`config.mk`:
```
export PLATFORM = asap7
export DESIGN_NAME = reg_circuit_bypass_flat
export DESIGN_NICKNAME = d
export VERILOG_FILES = /design/src/rtl/reg_circuit_bypass_if.sv /design/src/rtl/reg_circuit_bypass.sv /design/src/flat_wrapper.sv
export SDC_FILE = /design/constraint.sdc
export NUM_CORES = 2
export LEC_CHECK = 0
export BUFFER_PORTS_ARGS = -buffer_cell BUFx3_ASAP7_75t_R
export CORE_MARGIN = 1.2
export CORE_UTILIZATION = 66
export CORNER = WC
export DETAILED_ROUTE_END_ITERATION = 12
export PLACE_DENSITY = 0.83
export SETUP_SLACK_MARGIN = 20.0
export SLEW_MARGIN = 0
export SYNTH_ARGS = -nofsm -noshare
export SYNTH_HDL_FRONTEND = slang
export SYNTH_SLANG_ARGS = --single-unit
```
`constraint.sdc`:
```
# times in ps, capacitances in fF
create_clock -name clk -period 1490 [get_ports clk]
set_clock_uncertainty 20 [all_clocks]
set_input_delay 74.5 -clock clk [delete_from_list [all_inputs] [get_ports clk]]
set_output_delay 74.5 -clock clk [all_outputs]
set_load 3 [all_outputs]
```
`src/rtl/reg_circuit_bypass_if.sv`:
```
// Decode-stage register circuit bus.
// Carries the read-address selection, the writeback write port, the issue
// notification for the busy scoreboard, and the read data / stall results.
//
// Signals:
//   Rn, Rm, Rd_read, Reg2Loc     read port addressing (port 2 picks Rm or Rd_read)
//   Rd_write, RegWrite, RegDataIn writeback write port
//   IssueValid, IssueRd           destination of the instruction leaving decode
//   D1, D2                        read data for port 1 and port 2
//   Stall                         a source operand still waits on its producer
//
// Modports:
//   master  decode/writeback side, drives addresses and data, receives results
//   slave   register circuit side
interface reg_circuit_bypass_if #(
    parameter int DATA_W = 64,
    parameter int ADDR_W = 5
);
    logic [ADDR_W-1:0] Rn;
    logic [ADDR_W-1:0] Rm;
    logic [ADDR_W-1:0] Rd_read;
    logic              Reg2Loc;
    logic [ADDR_W-1:0] Rd_write;
    logic              RegWrite;
    logic [DATA_W-1:0] RegDataIn;
    logic              IssueValid;
    logic [ADDR_W-1:0] IssueRd;
    logic [DATA_W-1:0] D1;
    logic [DATA_W-1:0] D2;
    logic              Stall;

    modport master (
        output Rn, Rm, Rd_read, Reg2Loc,
        output Rd_write, RegWrite, RegDataIn,
        output IssueValid, IssueRd,
        input  D1, D2, Stall
    );

    modport slave (
        input  Rn, Rm, Rd_read, Reg2Loc,
        input  Rd_write, RegWrite, RegDataIn,
        input  IssueValid, IssueRd,
        output D1, D2, Stall
    );
endinterface

```
`src/rtl/reg_circuit_bypass.sv`:
```
// Decode-stage register circuit with write-through bypass and busy scoreboard.
// Two combinational read ports, one write port written on the rising edge,
// the Reg2Loc source-2 selector, and a per-register busy bit that raises
// Stall while a source register still has an outstanding producer.
//
// Ports:
//   clk      system clock, all state changes on the rising edge
//   reset_n  asynchronous active-low reset, clears registers and busy bits
//   bus      reg_circuit_bypass_if slave modport (addresses, write port,
//            issue notification, D1/D2 read data, Stall)
//
// Parameters:
//   DATA_W       register width
//   ADDR_W       address width, depth is 2**ADDR_W
//   ZERO_REG_EN  highest register reads 0, ignores writes, never busy
//   BYPASS_EN    forward same-cycle write data to the read ports
module reg_circuit_bypass #(
    parameter int DATA_W      = 64,
    parameter int ADDR_W      = 5,
    parameter int ZERO_REG_EN = 1,
    parameter int BYPASS_EN   = 1
) (
    input logic                 clk,
    input logic                 reset_n,
    reg_circuit_bypass_if.slave bus
);

    localparam int                DEPTH     = 2 ** ADDR_W;
    localparam logic [ADDR_W-1:0] ZERO_ADDR = '1;
    localparam bit                ZERO_ON   = (ZERO_REG_EN != 0);
    localparam bit                BYPASS_ON = (BYPASS_EN != 0);

    logic [DATA_W-1:0] mem [DEPTH];
    logic [DEPTH-1:0]  busy;
    logic [DEPTH-1:0]  busyNext;
    logic [ADDR_W-1:0] src2;
    logic              writeAllowed;
    logic              hit1;
    logic              hit2;

    function automatic logic isZero(input logic [ADDR_W-1:0] a);
        return ZERO_ON && (a == ZERO_ADDR);
    endfunction

    assign src2         = bus.Reg2Loc ? bus.Rm : bus.Rd_read;
    assign writeAllowed = bus.RegWrite && !isZero(bus.Rd_write);

    // A bypass hit means the writeback in flight this cycle targets the read
    // address; it both supplies the data and satisfies any pending busy bit.
    assign hit1 = BYPASS_ON && bus.RegWrite && (bus.Rd_write == bus.Rn);
    assign hit2 = BYPASS_ON && bus.RegWrite && (bus.Rd_write == src2);

    // Register storage. The zero register is never written, so it stays at
    // its reset value of 0 even though reads also force it to 0.
    always_ff @(posedge clk or negedge reset_n) begin
        if (!reset_n) begin
            for (int i = 0; i < DEPTH; i++) begin
                mem[i] <= '0;
            end
        end else if (writeAllowed) begin
            mem[bus.Rd_write] <= bus.RegDataIn;
        end
    end

    // Scoreboard next state. The clear is applied first so that an issue to
    // the same register in the same cycle wins: the new producer supersedes
    // the one that is just retiring.
    always_comb begin
        busyNext = busy;
        if (bus.RegWrite) begin
            busyNext[bus.Rd_write] = 1'b0;
        end
        if (bus.IssueValid && !isZero(bus.IssueRd)) begin
            busyNext[bus.IssueRd] = 1'b1;
        end
    end

    // Scoreboard register.
    always_ff @(posedge clk or negedge reset_n) begin
        if (!reset_n) begin
            busy <= '0;
        end else begin
            busy <= busyNext;
        end
    end

    // Read ports and stall. Everything is forced to 0 while reset is held so
    // a writeback presented during reset cannot leak through the bypass.
    always_comb begin
        bus.D1    = '0;
        bus.D2    = '0;
        bus.Stall = 1'b0;
        if (reset_n) begin
            if (!isZero(bus.Rn)) begin
                bus.D1 = hit1 ? bus.RegDataIn : mem[bus.Rn];
            end
            if (!isZero(src2)) begin
                bus.D2 = hit2 ? bus.RegDataIn : mem[src2];
            end
            bus.Stall = (busy[bus.Rn] && !hit1) || (busy[src2] && !hit2);
        end
    end

endmodule
```
`src/flat_wrapper.sv`:
```
// flat-port wrapper written by rule: the top's interface ports become plain ports
module reg_circuit_bypass_flat 
#(
    parameter int DATA_W      = 64,
    parameter int ADDR_W      = 5,
    parameter int ZERO_REG_EN = 1,
    parameter int BYPASS_EN   = 1
)
  (clk, reset_n, bus_Rn, bus_Rm, bus_Rd_read, bus_Reg2Loc, bus_Rd_write, bus_RegWrite, bus_RegDataIn, bus_IssueValid, bus_IssueRd, bus_D1, bus_D2, bus_Stall);
  reg_circuit_bypass_if #(.DATA_W(DATA_W), .ADDR_W(ADDR_W)) bus_i ();
  input logic clk;
  input logic reset_n;
  input wire logic [$bits(bus_i.Rn)-1:0] bus_Rn;
  input wire logic [$bits(bus_i.Rm)-1:0] bus_Rm;
  input wire logic [$bits(bus_i.Rd_read)-1:0] bus_Rd_read;
  input wire logic [$bits(bus_i.Reg2Loc)-1:0] bus_Reg2Loc;
  input wire logic [$bits(bus_i.Rd_write)-1:0] bus_Rd_write;
  input wire logic [$bits(bus_i.RegWrite)-1:0] bus_RegWrite;
  input wire logic [$bits(bus_i.RegDataIn)-1:0] bus_RegDataIn;
  input wire logic [$bits(bus_i.IssueValid)-1:0] bus_IssueValid;
  input wire logic [$bits(bus_i.IssueRd)-1:0] bus_IssueRd;
  output wire logic [$bits(bus_i.D1)-1:0] bus_D1;
  output wire logic [$bits(bus_i.D2)-1:0] bus_D2;
  output wire logic [$bits(bus_i.Stall)-1:0] bus_Stall;
  assign bus_i.Rn = bus_Rn;
  assign bus_i.Rm = bus_Rm;
  assign bus_i.Rd_read = bus_Rd_read;
  assign bus_i.Reg2Loc = bus_Reg2Loc;
  assign bus_i.Rd_write = bus_Rd_write;
  assign bus_i.RegWrite = bus_RegWrite;
  assign bus_i.RegDataIn = bus_RegDataIn;
  assign bus_i.IssueValid = bus_IssueValid;
  assign bus_i.IssueRd = bus_IssueRd;
  assign bus_D1 = bus_i.D1;
  assign bus_D2 = bus_i.D2;
  assign bus_Stall = bus_i.Stall;
  reg_circuit_bypass #(.DATA_W(DATA_W), .ADDR_W(ADDR_W), .ZERO_REG_EN(ZERO_REG_EN), .BYPASS_EN(BYPASS_EN)) u_core (.clk(clk), .reset_n(reset_n), .bus(bus_i));
endmodule
```
`asap7_excerpts/config.mk`:
```
# From asap7/config.mk (excerpt)
# The design's config.mk overrides what is set with ?=.
export DONT_USE_CELLS          = *x1p*_ASAP7* *xp*_ASAP7*
export DONT_USE_CELLS          += SDF* ICG*
export MIN_ROUTING_LAYER       ?= M2
export MIN_CLK_ROUTING_LAYER   ?= M4
export MAX_ROUTING_LAYER       ?= M7
```
`asap7_excerpts/tech.lef`:
```
# From asap7/lef/asap7_tech_1x_201209.lef (excerpt)
LAYER M2
  TYPE ROUTING ;
  DIRECTION HORIZONTAL ;
  WIDTH 0.018 ;
  PITCH 0.045 0.036 ;
END M2
LAYER M3
  TYPE ROUTING ;
  DIRECTION VERTICAL ;
  PITCH 0.036 ;
  WIDTH 0.018 ;
END M3
LAYER M4
  TYPE ROUTING ;
  DIRECTION HORIZONTAL ;
  PITCH 0.048 ;
  WIDTH 0.024 ;
END M4
LAYER M5
  TYPE ROUTING ;
  DIRECTION VERTICAL ;
  PITCH 0.048 ;
  WIDTH 0.024 ;
END M5
LAYER M6
  TYPE ROUTING ;
  DIRECTION HORIZONTAL ;
  PITCH 0.064 ;
  WIDTH 0.032 ;
END M6
LAYER M7
  TYPE ROUTING ;
  DIRECTION VERTICAL ;
  PITCH 0.064 ;
  WIDTH 0.032 ;
  TYPE ROUTING ;
  DIRECTION VERTICAL ;
END M7
# From asap7/lef/asap7sc7p5t_28_R_1x_220121a.lef (excerpt)
SITE asap7sc7p5t
  CLASS CORE ;
  SIZE 0.054 BY 0.270 ;
END asap7sc7p5t
```
`asap7_excerpts/setRC.tcl`:
```
# From asap7/setRC.tcl (excerpt)
# kohm/um and fF/um, for estimates until the routed wires are extracted.
set_layer_rc -layer M2 -resistance 4.62311E-02 -capacitance 1.84542E-01
set_layer_rc -layer M3 -resistance 3.63251E-02 -capacitance 1.53955E-01
set_layer_rc -layer M4 -resistance 2.03083E-02 -capacitance 1.89434E-01
set_layer_rc -layer M5 -resistance 1.93005E-02 -capacitance 1.71593E-01
set_layer_rc -layer M6 -resistance 1.18619E-02 -capacitance 1.76146E-01
set_layer_rc -layer M7 -resistance 1.25311E-02 -capacitance 1.47030E-01
set_wire_rc -signal -resistance 3.23151E-02 -capacitance 1.73323E-01
set_wire_rc -clock -resistance 5.13971E-02 -capacitance 1.44549E-01
```
`asap7_excerpts/cells.lib`:
```
/* Parts of the Liberty data used for synthesis and timing (excerpt, values as in the source).
   Cells: for some kinds of gate, the type with the most instances after synthesis. Some cells of
   the worst setup path after synthesis are included. Delay tables are given for some arcs of that
   path, cut to the rows and columns near its slews and loads. Of an arc's conditions, only those
   that set its delay on the path are kept. Units and nominal conditions, the same in each file, are
   given once. Everything else is left out. */
/* asap7/lib/NLDM/asap7sc7p5t_AO_RVT_SS_nldm_211120.lib.gz */
library (asap7sc7p5t_AO_RVT_SS_nldm_211120) {
  delay_model : table_lookup;
  capacitive_load_unit (1,ff);
  leakage_power_unit : "1pW";
  time_unit : "1ps";
  voltage_unit : "1V";
  input_threshold_pct_fall : 50;
  input_threshold_pct_rise : 50;
  nom_temperature : 100;
  nom_voltage : 0.63;
  output_threshold_pct_fall : 50;
  output_threshold_pct_rise : 50;
  slew_lower_threshold_pct_fall : 10;
  slew_lower_threshold_pct_rise : 10;
  slew_upper_threshold_pct_fall : 90;
  slew_upper_threshold_pct_rise : 90;
  operating_conditions (PVT_0P63V_100C) {
    process : 1;
    temperature : 100;
    voltage : 0.63;
  }
  lu_table_template (delay_template_7x7_x1) {
    variable_1 : input_net_transition;
    variable_2 : total_output_net_capacitance;
  }
  cell (AO21x1_ASAP7_75t_R) {
    area : 0.08748;
    leakage_power () {
      value : 1595.57;
    }
    pin (Y) {
      direction : output;
      function : "(A1 * A2) + (B)";
    }
    pin (A1) {
      direction : input;
      capacitance : 0.514506;
      rise_capacitance : 0.514506;
      fall_capacitance : 0.50706;
    }
    pin (A2) {
      direction : input;
      capacitance : 0.528252;
      rise_capacitance : 0.528014;
      fall_capacitance : 0.528252;
    }
    pin (B) {
      direction : input;
      capacitance : 0.529141;
      rise_capacitance : 0.525341;
      fall_capacitance : 0.529141;
    }
  }
  cell (AO32x1_ASAP7_75t_R) {
    area : 0.11664;
    pin (Y) {
      direction : output;
      function : "(A1 * A2 * A3) + (B1 * B2)";
      timing () {
        related_pin : "A1";
        timing_sense : positive_unate;
        timing_type : combinational;
        when : "(A2 * A3 * B1 * !B2)";
        cell_fall (delay_template_7x7_x1) {
          index_1 ("20, 40");
          index_2 ("0.72, 1.44, 2.88");
          values ( \
            "43.9516, 49.1424, 57.7507", \
            "48.6296, 53.8153, 62.4111" \
          );
        }
      }
    }
    pin (A1) {
      direction : input;
      capacitance : 0.466978;
      rise_capacitance : 0.464106;
      fall_capacitance : 0.466978;
    }
    pin (A2) {
      direction : input;
      capacitance : 0.382854;
      rise_capacitance : 0.382854;
      fall_capacitance : 0.380172;
    }
    pin (A3) {
      direction : input;
      capacitance : 0.431154;
      rise_capacitance : 0.431154;
      fall_capacitance : 0.427334;
    }
    pin (B1) {
      direction : input;
      capacitance : 0.415392;
      rise_capacitance : 0.415392;
      fall_capacitance : 0.415157;
    }
    pin (B2) {
      direction : input;
      capacitance : 0.373094;
      rise_capacitance : 0.373094;
      fall_capacitance : 0.368904;
    }
  }
}
/* asap7/lib/NLDM/asap7sc7p5t_INVBUF_RVT_SS_nldm_220122.lib.gz */
library (asap7sc7p5t_INVBUF_RVT_SS_nldm_211120) {
  lu_table_template (delay_template_7x7_x1) {
    variable_1 : input_net_transition;
    variable_2 : total_output_net_capacitance;
  }
  cell (BUFx2_ASAP7_75t_R) {
    area : 0.0729;
    leakage_power () {
      value : 1885.9;
    }
    pin (Y) {
      direction : output;
      function : "A";
    }
    pin (A) {
      direction : input;
      capacitance : 0.5065;
      rise_capacitance : 0.5065;
      fall_capacitance : 0.506375;
    }
  }
  cell (BUFx3_ASAP7_75t_R) {
    area : 0.08748;
    pin (Y) {
      direction : output;
      function : "A";
      timing () {
        related_pin : "A";
        timing_sense : positive_unate;
        timing_type : combinational;
        cell_fall (delay_template_7x7_x1) {
          index_1 ("20, 40");
          index_2 ("2.88, 5.76");
          values ( \
            "33.4763, 39.1304", \
            "40.4033, 46.0787" \
          );
        }
      }
    }
    pin (A) {
      direction : input;
      capacitance : 0.587707;
      rise_capacitance : 0.587656;
      fall_capacitance : 0.587707;
    }
  }
}
/* asap7/lib/NLDM/asap7sc7p5t_OA_RVT_SS_nldm_211120.lib.gz */
library (asap7sc7p5t_OA_RVT_SS_nldm_211120) {
  lu_table_template (delay_template_7x7_x1) {
    variable_1 : input_net_transition;
    variable_2 : total_output_net_capacitance;
  }
  cell (OA211x2_ASAP7_75t_R) {
    area : 0.11664;
    leakage_power () {
      value : 2244.72;
    }
    pin (Y) {
      direction : output;
      function : "(A1 * B * C) + (A2 * B * C)";
    }
    pin (A1) {
      direction : input;
      capacitance : 0.452518;
      rise_capacitance : 0.450054;
      fall_capacitance : 0.452518;
    }
    pin (A2) {
      direction : input;
      capacitance : 0.481403;
      rise_capacitance : 0.481403;
      fall_capacitance : 0.480953;
    }
    pin (B) {
      direction : input;
      capacitance : 0.364942;
      rise_capacitance : 0.364942;
      fall_capacitance : 0.359935;
    }
    pin (C) {
      direction : input;
      capacitance : 0.375156;
      rise_capacitance : 0.375156;
      fall_capacitance : 0.368269;
    }
  }
  cell (OA21x2_ASAP7_75t_R) {
    area : 0.10206;
    pin (Y) {
      direction : output;
      function : "(A1 * B) + (A2 * B)";
      timing () {
        related_pin : "A1";
        timing_sense : positive_unate;
        timing_type : combinational;
        cell_fall (delay_template_7x7_x1) {
          index_1 ("10, 20, 40, 80");
          index_2 ("1.44, 2.88");
          values ( \
            "37.5927, 42.8843", \
            "39.8877, 45.1951", \
            "44.634, 49.9064", \
            "52.34, 57.9114" \
          );
        }
      }
    }
    pin (A1) {
      direction : input;
      capacitance : 0.513005;
      rise_capacitance : 0.508331;
      fall_capacitance : 0.513005;
    }
    pin (A2) {
      direction : input;
      capacitance : 0.542924;
      rise_capacitance : 0.542924;
      fall_capacitance : 0.542145;
    }
    pin (B) {
      direction : input;
      capacitance : 0.531608;
      rise_capacitance : 0.531608;
      fall_capacitance : 0.525547;
    }
  }
}
/* asap7/lib/NLDM/asap7sc7p5t_SEQ_RVT_SS_nldm_220123.lib */
library (asap7sc7p5t_SEQ_RVT_SS_nldm_220123) {
  cell (DFFASRHQNx1_ASAP7_75t_R) {
    area : 0.37908;
    leakage_power () {
      value : 4004.39;
    }
    pin (QN) {
      direction : output;
      function : "IQN";
    }
    pin (CLK) {
      direction : input;
      capacitance : 0.433982;
      rise_capacitance : 0.433982;
      fall_capacitance : 0.433396;
    }
    pin (D) {
      direction : input;
      capacitance : 0.527811;
      rise_capacitance : 0.527811;
      fall_capacitance : 0.521693;
    }
    pin (RESETN) {
      direction : input;
      capacitance : 0.704025;
      rise_capacitance : 0.704025;
      fall_capacitance : 0.701066;
    }
    pin (SETN) {
      direction : input;
      capacitance : 1.02641;
      rise_capacitance : 1.02641;
      fall_capacitance : 1.0259;
    }
    ff (IQN,IQNN) {
      clear : "!SETN";
      clocked_on : "CLK";
      next_state : "!D";
      preset : "!RESETN";
    }
  }
}
/* asap7/lib/NLDM/asap7sc7p5t_SIMPLE_RVT_SS_nldm_211120.lib.gz */
library (asap7sc7p5t_SIMPLE_RVT_SS_nldm_211120) {
  lu_table_template (delay_template_7x7_x1) {
    variable_1 : input_net_transition;
    variable_2 : total_output_net_capacitance;
  }
  cell (AND2x2_ASAP7_75t_R) {
    area : 0.08748;
    pin (Y) {
      direction : output;
      function : "(A * B)";
      timing () {
        related_pin : "A";
        timing_sense : positive_unate;
        timing_type : combinational;
        cell_fall (delay_template_7x7_x1) {
          index_1 ("10, 20, 40");
          index_2 ("1.44, 2.88, 5.76");
          values ( \
            "31.3607, 36.1011, 44.1189", \
            "34.9035, 39.6551, 47.6741", \
            "42.3114, 47.0452, 55.0957" \
          );
        }
      }
    }
    pin (A) {
      direction : input;
      capacitance : 0.447496;
      rise_capacitance : 0.447496;
      fall_capacitance : 0.437154;
    }
    pin (B) {
      direction : input;
      capacitance : 0.490388;
      rise_capacitance : 0.489888;
      fall_capacitance : 0.490388;
    }
  }
  cell (NOR2x1_ASAP7_75t_R) {
    area : 0.08748;
    leakage_power () {
      value : 1352.53;
    }
    pin (Y) {
      direction : output;
      function : "(!A * !B)";
    }
    pin (A) {
      direction : input;
      capacitance : 0.940205;
      rise_capacitance : 0.913092;
      fall_capacitance : 0.940205;
    }
    pin (B) {
      direction : input;
      capacitance : 0.955654;
      rise_capacitance : 0.955654;
      fall_capacitance : 0.953931;
    }
  }
  cell (OR4x1_ASAP7_75t_R) {
    area : 0.10206;
    pin (Y) {
      direction : output;
      function : "(A) + (B) + (C) + (D)";
      timing () {
        related_pin : "D";
        timing_sense : positive_unate;
        timing_type : combinational;
        cell_fall (delay_template_7x7_x1) {
          index_1 ("10, 20, 40");
          index_2 ("0.72, 1.44, 2.88, 5.76");
          values ( \
            "57.9101, 64.2198, 74.318, 91.0416", \
            "59.705, 66.0229, 76.118, 92.8381", \
            "62.8918, 69.2171, 79.3043, 96.0238" \
          );
        }
      }
    }
    pin (A) {
      direction : input;
      capacitance : 0.553988;
      rise_capacitance : 0.553988;
      fall_capacitance : 0.55117;
    }
    pin (B) {
      direction : input;
      capacitance : 0.50988;
      rise_capacitance : 0.503481;
      fall_capacitance : 0.50988;
    }
    pin (C) {
      direction : input;
      capacitance : 0.505853;
      rise_capacitance : 0.497947;
      fall_capacitance : 0.505853;
    }
    pin (D) {
      direction : input;
      capacitance : 0.524946;
      rise_capacitance : 0.515291;
      fall_capacitance : 0.524946;
    }
  }
  cell (XNOR2x2_ASAP7_75t_R) {
    area : 0.16038;
    pin (Y) {
      direction : output;
      function : "(A * B) + (!A * !B)";
      timing () {
        related_pin : "B";
        timing_sense : negative_unate;
        timing_type : combinational;
        when : "!A";
        cell_fall (delay_template_7x7_x1) {
          index_1 ("40, 80");
          index_2 ("1.44, 2.88");
          values ( \
            "61.3654, 66.9726", \
            "69.093, 74.6678" \
          );
        }
      }
    }
    pin (A) {
      direction : input;
      capacitance : 0.902191;
      rise_capacitance : 0.901377;
      fall_capacitance : 0.902191;
    }
    pin (B) {
      direction : input;
      capacitance : 0.858791;
      rise_capacitance : 0.858791;
      fall_capacitance : 0.773648;
    }
  }
}
```
# Cells and area after synthesis, for the excerpt's cell types

Cells by type:

| cell                          | number | total area (µm²) |
|---|---|---|
| AO21x1                        | 2607   | 228.060 |
| DFFASRHQNx1                   | 2016   | 764.225 |
| NOR2x1                        | 1915   | 167.524 |
| BUFx2                         | 1510   | 110.079 |
| OA211x2                       | 1365   | 159.214 |
| AND2x2                        | 507    | 44.352 |
| OA21x2                        | 332    | 33.884 |
| AO32x1                        | 131    | 15.280 |
| OR4x1                         | 72     | 7.348 |
| BUFx3                         | 61     | 5.336 |
| XNOR2x2                       | 12     | 1.925 |
| types not in the excerpt (32) | 3748   | 334.669 |
| all cells                     | 14276  | 1871.897 |

# Slew, load and delay along the worst setup path after synthesis

OpenSTA, ideal clock, no wires.

Path type: input port to output port
Input arrival: 74.5 ps

Arcs:

| cell    | pins  | edges      | slew at the input (ps) | load (fF) | cell delay (ps) | arrival at the output (ps) |
|---|---|---|---|---|---|---|
| BUFx6f  | A->Y  | fall->fall | 0.0                    | 6.30      | 25.5            | 100.0 |
| BUFx6f  | A->Y  | fall->fall | 17.9                   | 5.48      | 31.1            | 131.2 |
| AND2x2  | A->Y  | fall->fall | 16.6                   | 1.59      | 34.2            | 165.3 |
| AOI21x1 | B->Y  | fall->rise | 16.2                   | 4.30      | 41.5            | 206.8 |
| XNOR2x2 | B->Y  | rise->fall | 70.9                   | 0.52      | 63.8            | 270.6 |
| OR4x1   | D->Y  | fall->fall | 14.5                   | 1.57      | 66.0            | 336.6 |
| OA21x2  | A1->Y | fall->fall | 31.4                   | 2.11      | 45.0            | 381.6 |
| BUFx3   | A->Y  | fall->fall | 21.3                   | 4.27      | 36.6            | 418.3 |
| BUFx3   | A->Y  | fall->fall | 21.7                   | 4.67      | 37.6            | 455.9 |
| AO32x1  | A1->Y | fall->fall | 23.0                   | 0.51      | 43.1            | 499.0 |
| BUFx2   | A->Y  | fall->fall | 16.6                   | 3.00      | 36.7            | 535.7 |

Arrival time: 535.7 ps
Required time: 1395.5 ps
Path slack: 859.8 ps

==> run summary <==
At the worst endpoint, the arrival time is 1230 ps. The core region is 2810 sq um. The worst hold path belongs to the class in2reg.

The run gives 14800 as the count of fill cells added during filler insertion. For the smallest setup slack after layout, the log shows 165 ps. The total I/O pin count is 223, and the number of DRC violations after detailed-routing iteration 0 is 6223. The total negative slack is 0 ps, and the count of endpoints failing hold in the final timing report is 0. TritonCTS built the clock tree.

For the number of warning messages in the yosys log, the log shows 1. The tools report the buffer cell driving the clock tree root as BUFx16f_ASAP7_75t_R. The M3 global-route usage came out at 0.460.

0 antenna diodes ended up in the layout. The tools report the count of nets left with antenna violations after detail routing as 0. The library cell used most frequently in the layout, excluding fill and tap cells, is AO21x1_ASAP7_75t_R. The commonest register cell after synthesis is DFFASRHQNx1_ASAP7_75t_R.

In the routed layout, each cell is associated on average with a via count of 9.54. Once the clock tree was built, the resizer swapped 0 gates to a different size. After global routing the overflow that remains totals 0.

STA puts the critical path data required time at 1396 ps. The tools report the peak supply drop as 0.00216 V. The buffer levels on the longest clock path is 4, and the average cell area after synthesis is 0.131 sq um. The logs give 205 for the number of buffers inserted by hold repair at cts and 17400 nW for the standby leakage power. From left edge to right edge, the die measures 55.7 um.

Routing layer with the top usage in global route: M2. The period utilization came out at 0.889. The final reports fail on max-slew violations. The row count came out at 196. Timing analysis after detailed placement gives a worst setup slack of 266 ps. For this run, design rule violations remaining after detail routing come to 0. For the pin with the worst max-slew slack, the measured transition is 353 ps. After synthesis, the netlist uses 43 different library cells. The height of the chip was 55.7 um; the insertion delay to the later sink of the worst-skew pair was 177 ps. During placement, the flow inserted port buffers numbering 222. Summing all flip-flop and latch instances after layout gives 764 sq um. Detailed placement finished with a half-perimeter wire length of 36.8 mm.

From synthesis to final layout, the design area changed by 6.56%. The tools report the final max-slew violation count as 114. In this run the cell area of the synthesized design comes to 1870 sq um. The first-pass GRT wire length was 87.3 mm. In the final design database the tool counted 15700 nets. The fraction of registers with async set/reset came out at 1.00. For the starting utilization of the core area, the log shows 0.665. The run gives 0.127 as the M4 usage. STA classifies the critical path startpoint as an input port.

The number of optimization iterations in the first detailed-route pass came out at 6. The critical path is of the in2out type. For the via count of the first global-routing pass, the log shows 128000. Dividing total power by cell area gives a power density of 2250 nW/um^2.

The number of max-cap violations was 0; the flip-flop and latch count after synthesis was 2016. The logs give 2016 for the CTS sink count and 91 for the maximum number of pins on one net before global-route repair. The run gives 63.4 mm as the total detailed-routing wirelength. Summing all multi-input logic gate instances after layout gives 947 sq um. The run gives 0.499 as the M2 layer usage reported by global route.

Headroom to the max-slew limit: -0.102. STA classifies the critical path endpoint as an output pin. Detailed routing inserted a total of 155000 vias.

The floorplan step defined a die boundary enclosing 3100 sq um. The top cell types in the final layout, fill and taps aside, are 2603 x AO21x1_ASAP7_75t_R, 2016 x DFFASRHQNx1_ASAP7_75t_R, 2016 x TIEHIx1_ASAP7_75t_R. The tools report the total routing usage reported by global routing as 0.235.

The number of setup buffers added after CTS came out at 0. The wire length per cell was 3.89 um; the final period demand of the worst path was 1325 ps. Number of endpoints failing setup at the final stage: 0.

The tools report the instance count of the mapped netlist as 14300. The flow ran to the end, but the final reports show violations. Portion of the post-synthesis area used by sequential elements: 0.408.

Derived from the worst setup path, the maximum achievable clock frequency is 755 MHz. Along the worst path, the maximum fanout reaches 53. The share of final-layout standard cells stronger than drive strength 1 is 0.219.

Setup repair after global routing left no endpoint under its margin. At the end of routability-driven placement, the weighted congestion stood at 0.623. The H-tree depth reported by CTS is 3, and the clock transition at the register clock pins on the worst setup and hold paths after CTS is 26 ps. Counting the buffers created by CTS gives 119.
worst paths after layout:
kind | startpoint | to | slack, ps | cells after the start
min in group asynchronous | reset_n | u_core.mem[1389]$_DFFE_PN0P_ | 38 | 5
worst min register to register | u_core.busy[20]$_DFF_PN0_ | u_core.busy[20]$_DFF_PN0_ | 71 | 1
max in group asynchronous | reset_n | u_core.mem[876]$_DFFE_PN0P_ | 663 | 9
worst max register to register | u_core.busy[6]$_DFF_PN0_ | u_core.busy[6]$_DFF_PN0_ | 1255 | 2
worst max-delay path | bus_Reg2Loc | bus_D2[21] | 165 | 10
worst min-delay path | bus_RegDataIn[57] | u_core.mem[249]$_DFFE_PN0P_ | 20 | 4
Yosys cell counts, drive strengths merged, types with 53 or more instances:
| library cell | count | share of area |
|---|---|---|
| BUF | 1580 | 0.062 |
| OR3 | 487 | 0.023 |
| NAND2 | 1133 | 0.053 |
| OA211 | 1365 | 0.085 |
| OA222 | 86 | 0.0080 |
| DFFASRHQN | 2016 | 0.41 |
| AND2 | 508 | 0.024 |
| NOR2 | 1915 | 0.089 |
| AO32 | 131 | 0.0082 |
| AO21 | 2608 | 0.12 |
| AO221 | 207 | 0.016 |
| OAI22 | 162 | 0.013 |
| OR4 | 72 | 0.0039 |
| AND3 | 275 | 0.013 |
| INV | 1011 | 0.024 |
| OA21 | 332 | 0.018 |
| AOI21 | 63 | 0.0039 |
| OAI21 | 64 | 0.0040 |
| AOI221 | 53 | 0.0058 |
per-layer routing:
layer	wire (um)	up-vias	part of all wire
M1	-	49900	-
M2	14100	81900	0.22
M3	29300	20900	0.46
M4	16000	2353	0.25
M5	3610	207	0.057
M6	385	24	0.0061
M7	49	-	0.00077
metrics by stage:
stage / util / cells / area, sq um / hold WS [ps] / total power (W)
global route: 0.709 / 16300 / 1990 / 16.1 / 0.00458
global placement: 0.680 / 15900 / 1920 / 67.7 / 0.00323
CTS: 0.709 / 16300 / 1990 / 0.719 / 0.00444
detailed placement: 0.680 / 15900 / 1920 / 67.1 / 0.00325
floorplan: - / 16300 / 1960 / 26.3 / 0.00304
finish: 0.709 / 16300 / 1990 / 20.2 / 0.00449
worst max-delay path: stages:
cell	delay, ps
BUFx10_ASAP7_75t_R	33
NAND2x2_ASAP7_75t_R	182
OA21x2_ASAP7_75t_R	146
BUFx5_ASAP7_75t_R	130
XNOR2x2_ASAP7_75t_R	71
AND4x1_ASAP7_75t_R	51
AND3x1_ASAP7_75t_R	158
BUFx3_ASAP7_75t_R	129
AO32x1_ASAP7_75t_R	105
BUFx3_ASAP7_75t_R	52
logic make-up after synthesis:
group,Yosys count,synth area share
AOI/OAI and AO/OA,5210,0.296
and+or+nand+nor,4445,0.209
buffers and inverters,2591,0.0860
DFF,2016,0.408
xor gates and xnor gates,13,0.00111
other,1,0.0000234
state kept, by name, summed over array words and instances, names as in the netlist:
register     cells
u_core.busy     32
u_core.mem    1984
report_power, final:
part	total, W	internal, W	switching [W]
clock network	0.00120	0.000719	0.000477
logic	0.00140	0.000764	0.000628
registers	0.00189	0.00156	0.000327
layout make-up:
type,instances,area share
Multi-Input combinational cell,9668,0.475
Sequential cell,2016,0.383
Tie cell,2016,0.0442
Timing Repair Buffer,763,0.0348
Clock buffer,173,0.0301
Inverter,1011,0.0223
Tap cell,590,0.00863
Clock inverter,45,0.00215
No activity file was read; power rests on OpenSTA's default activity.
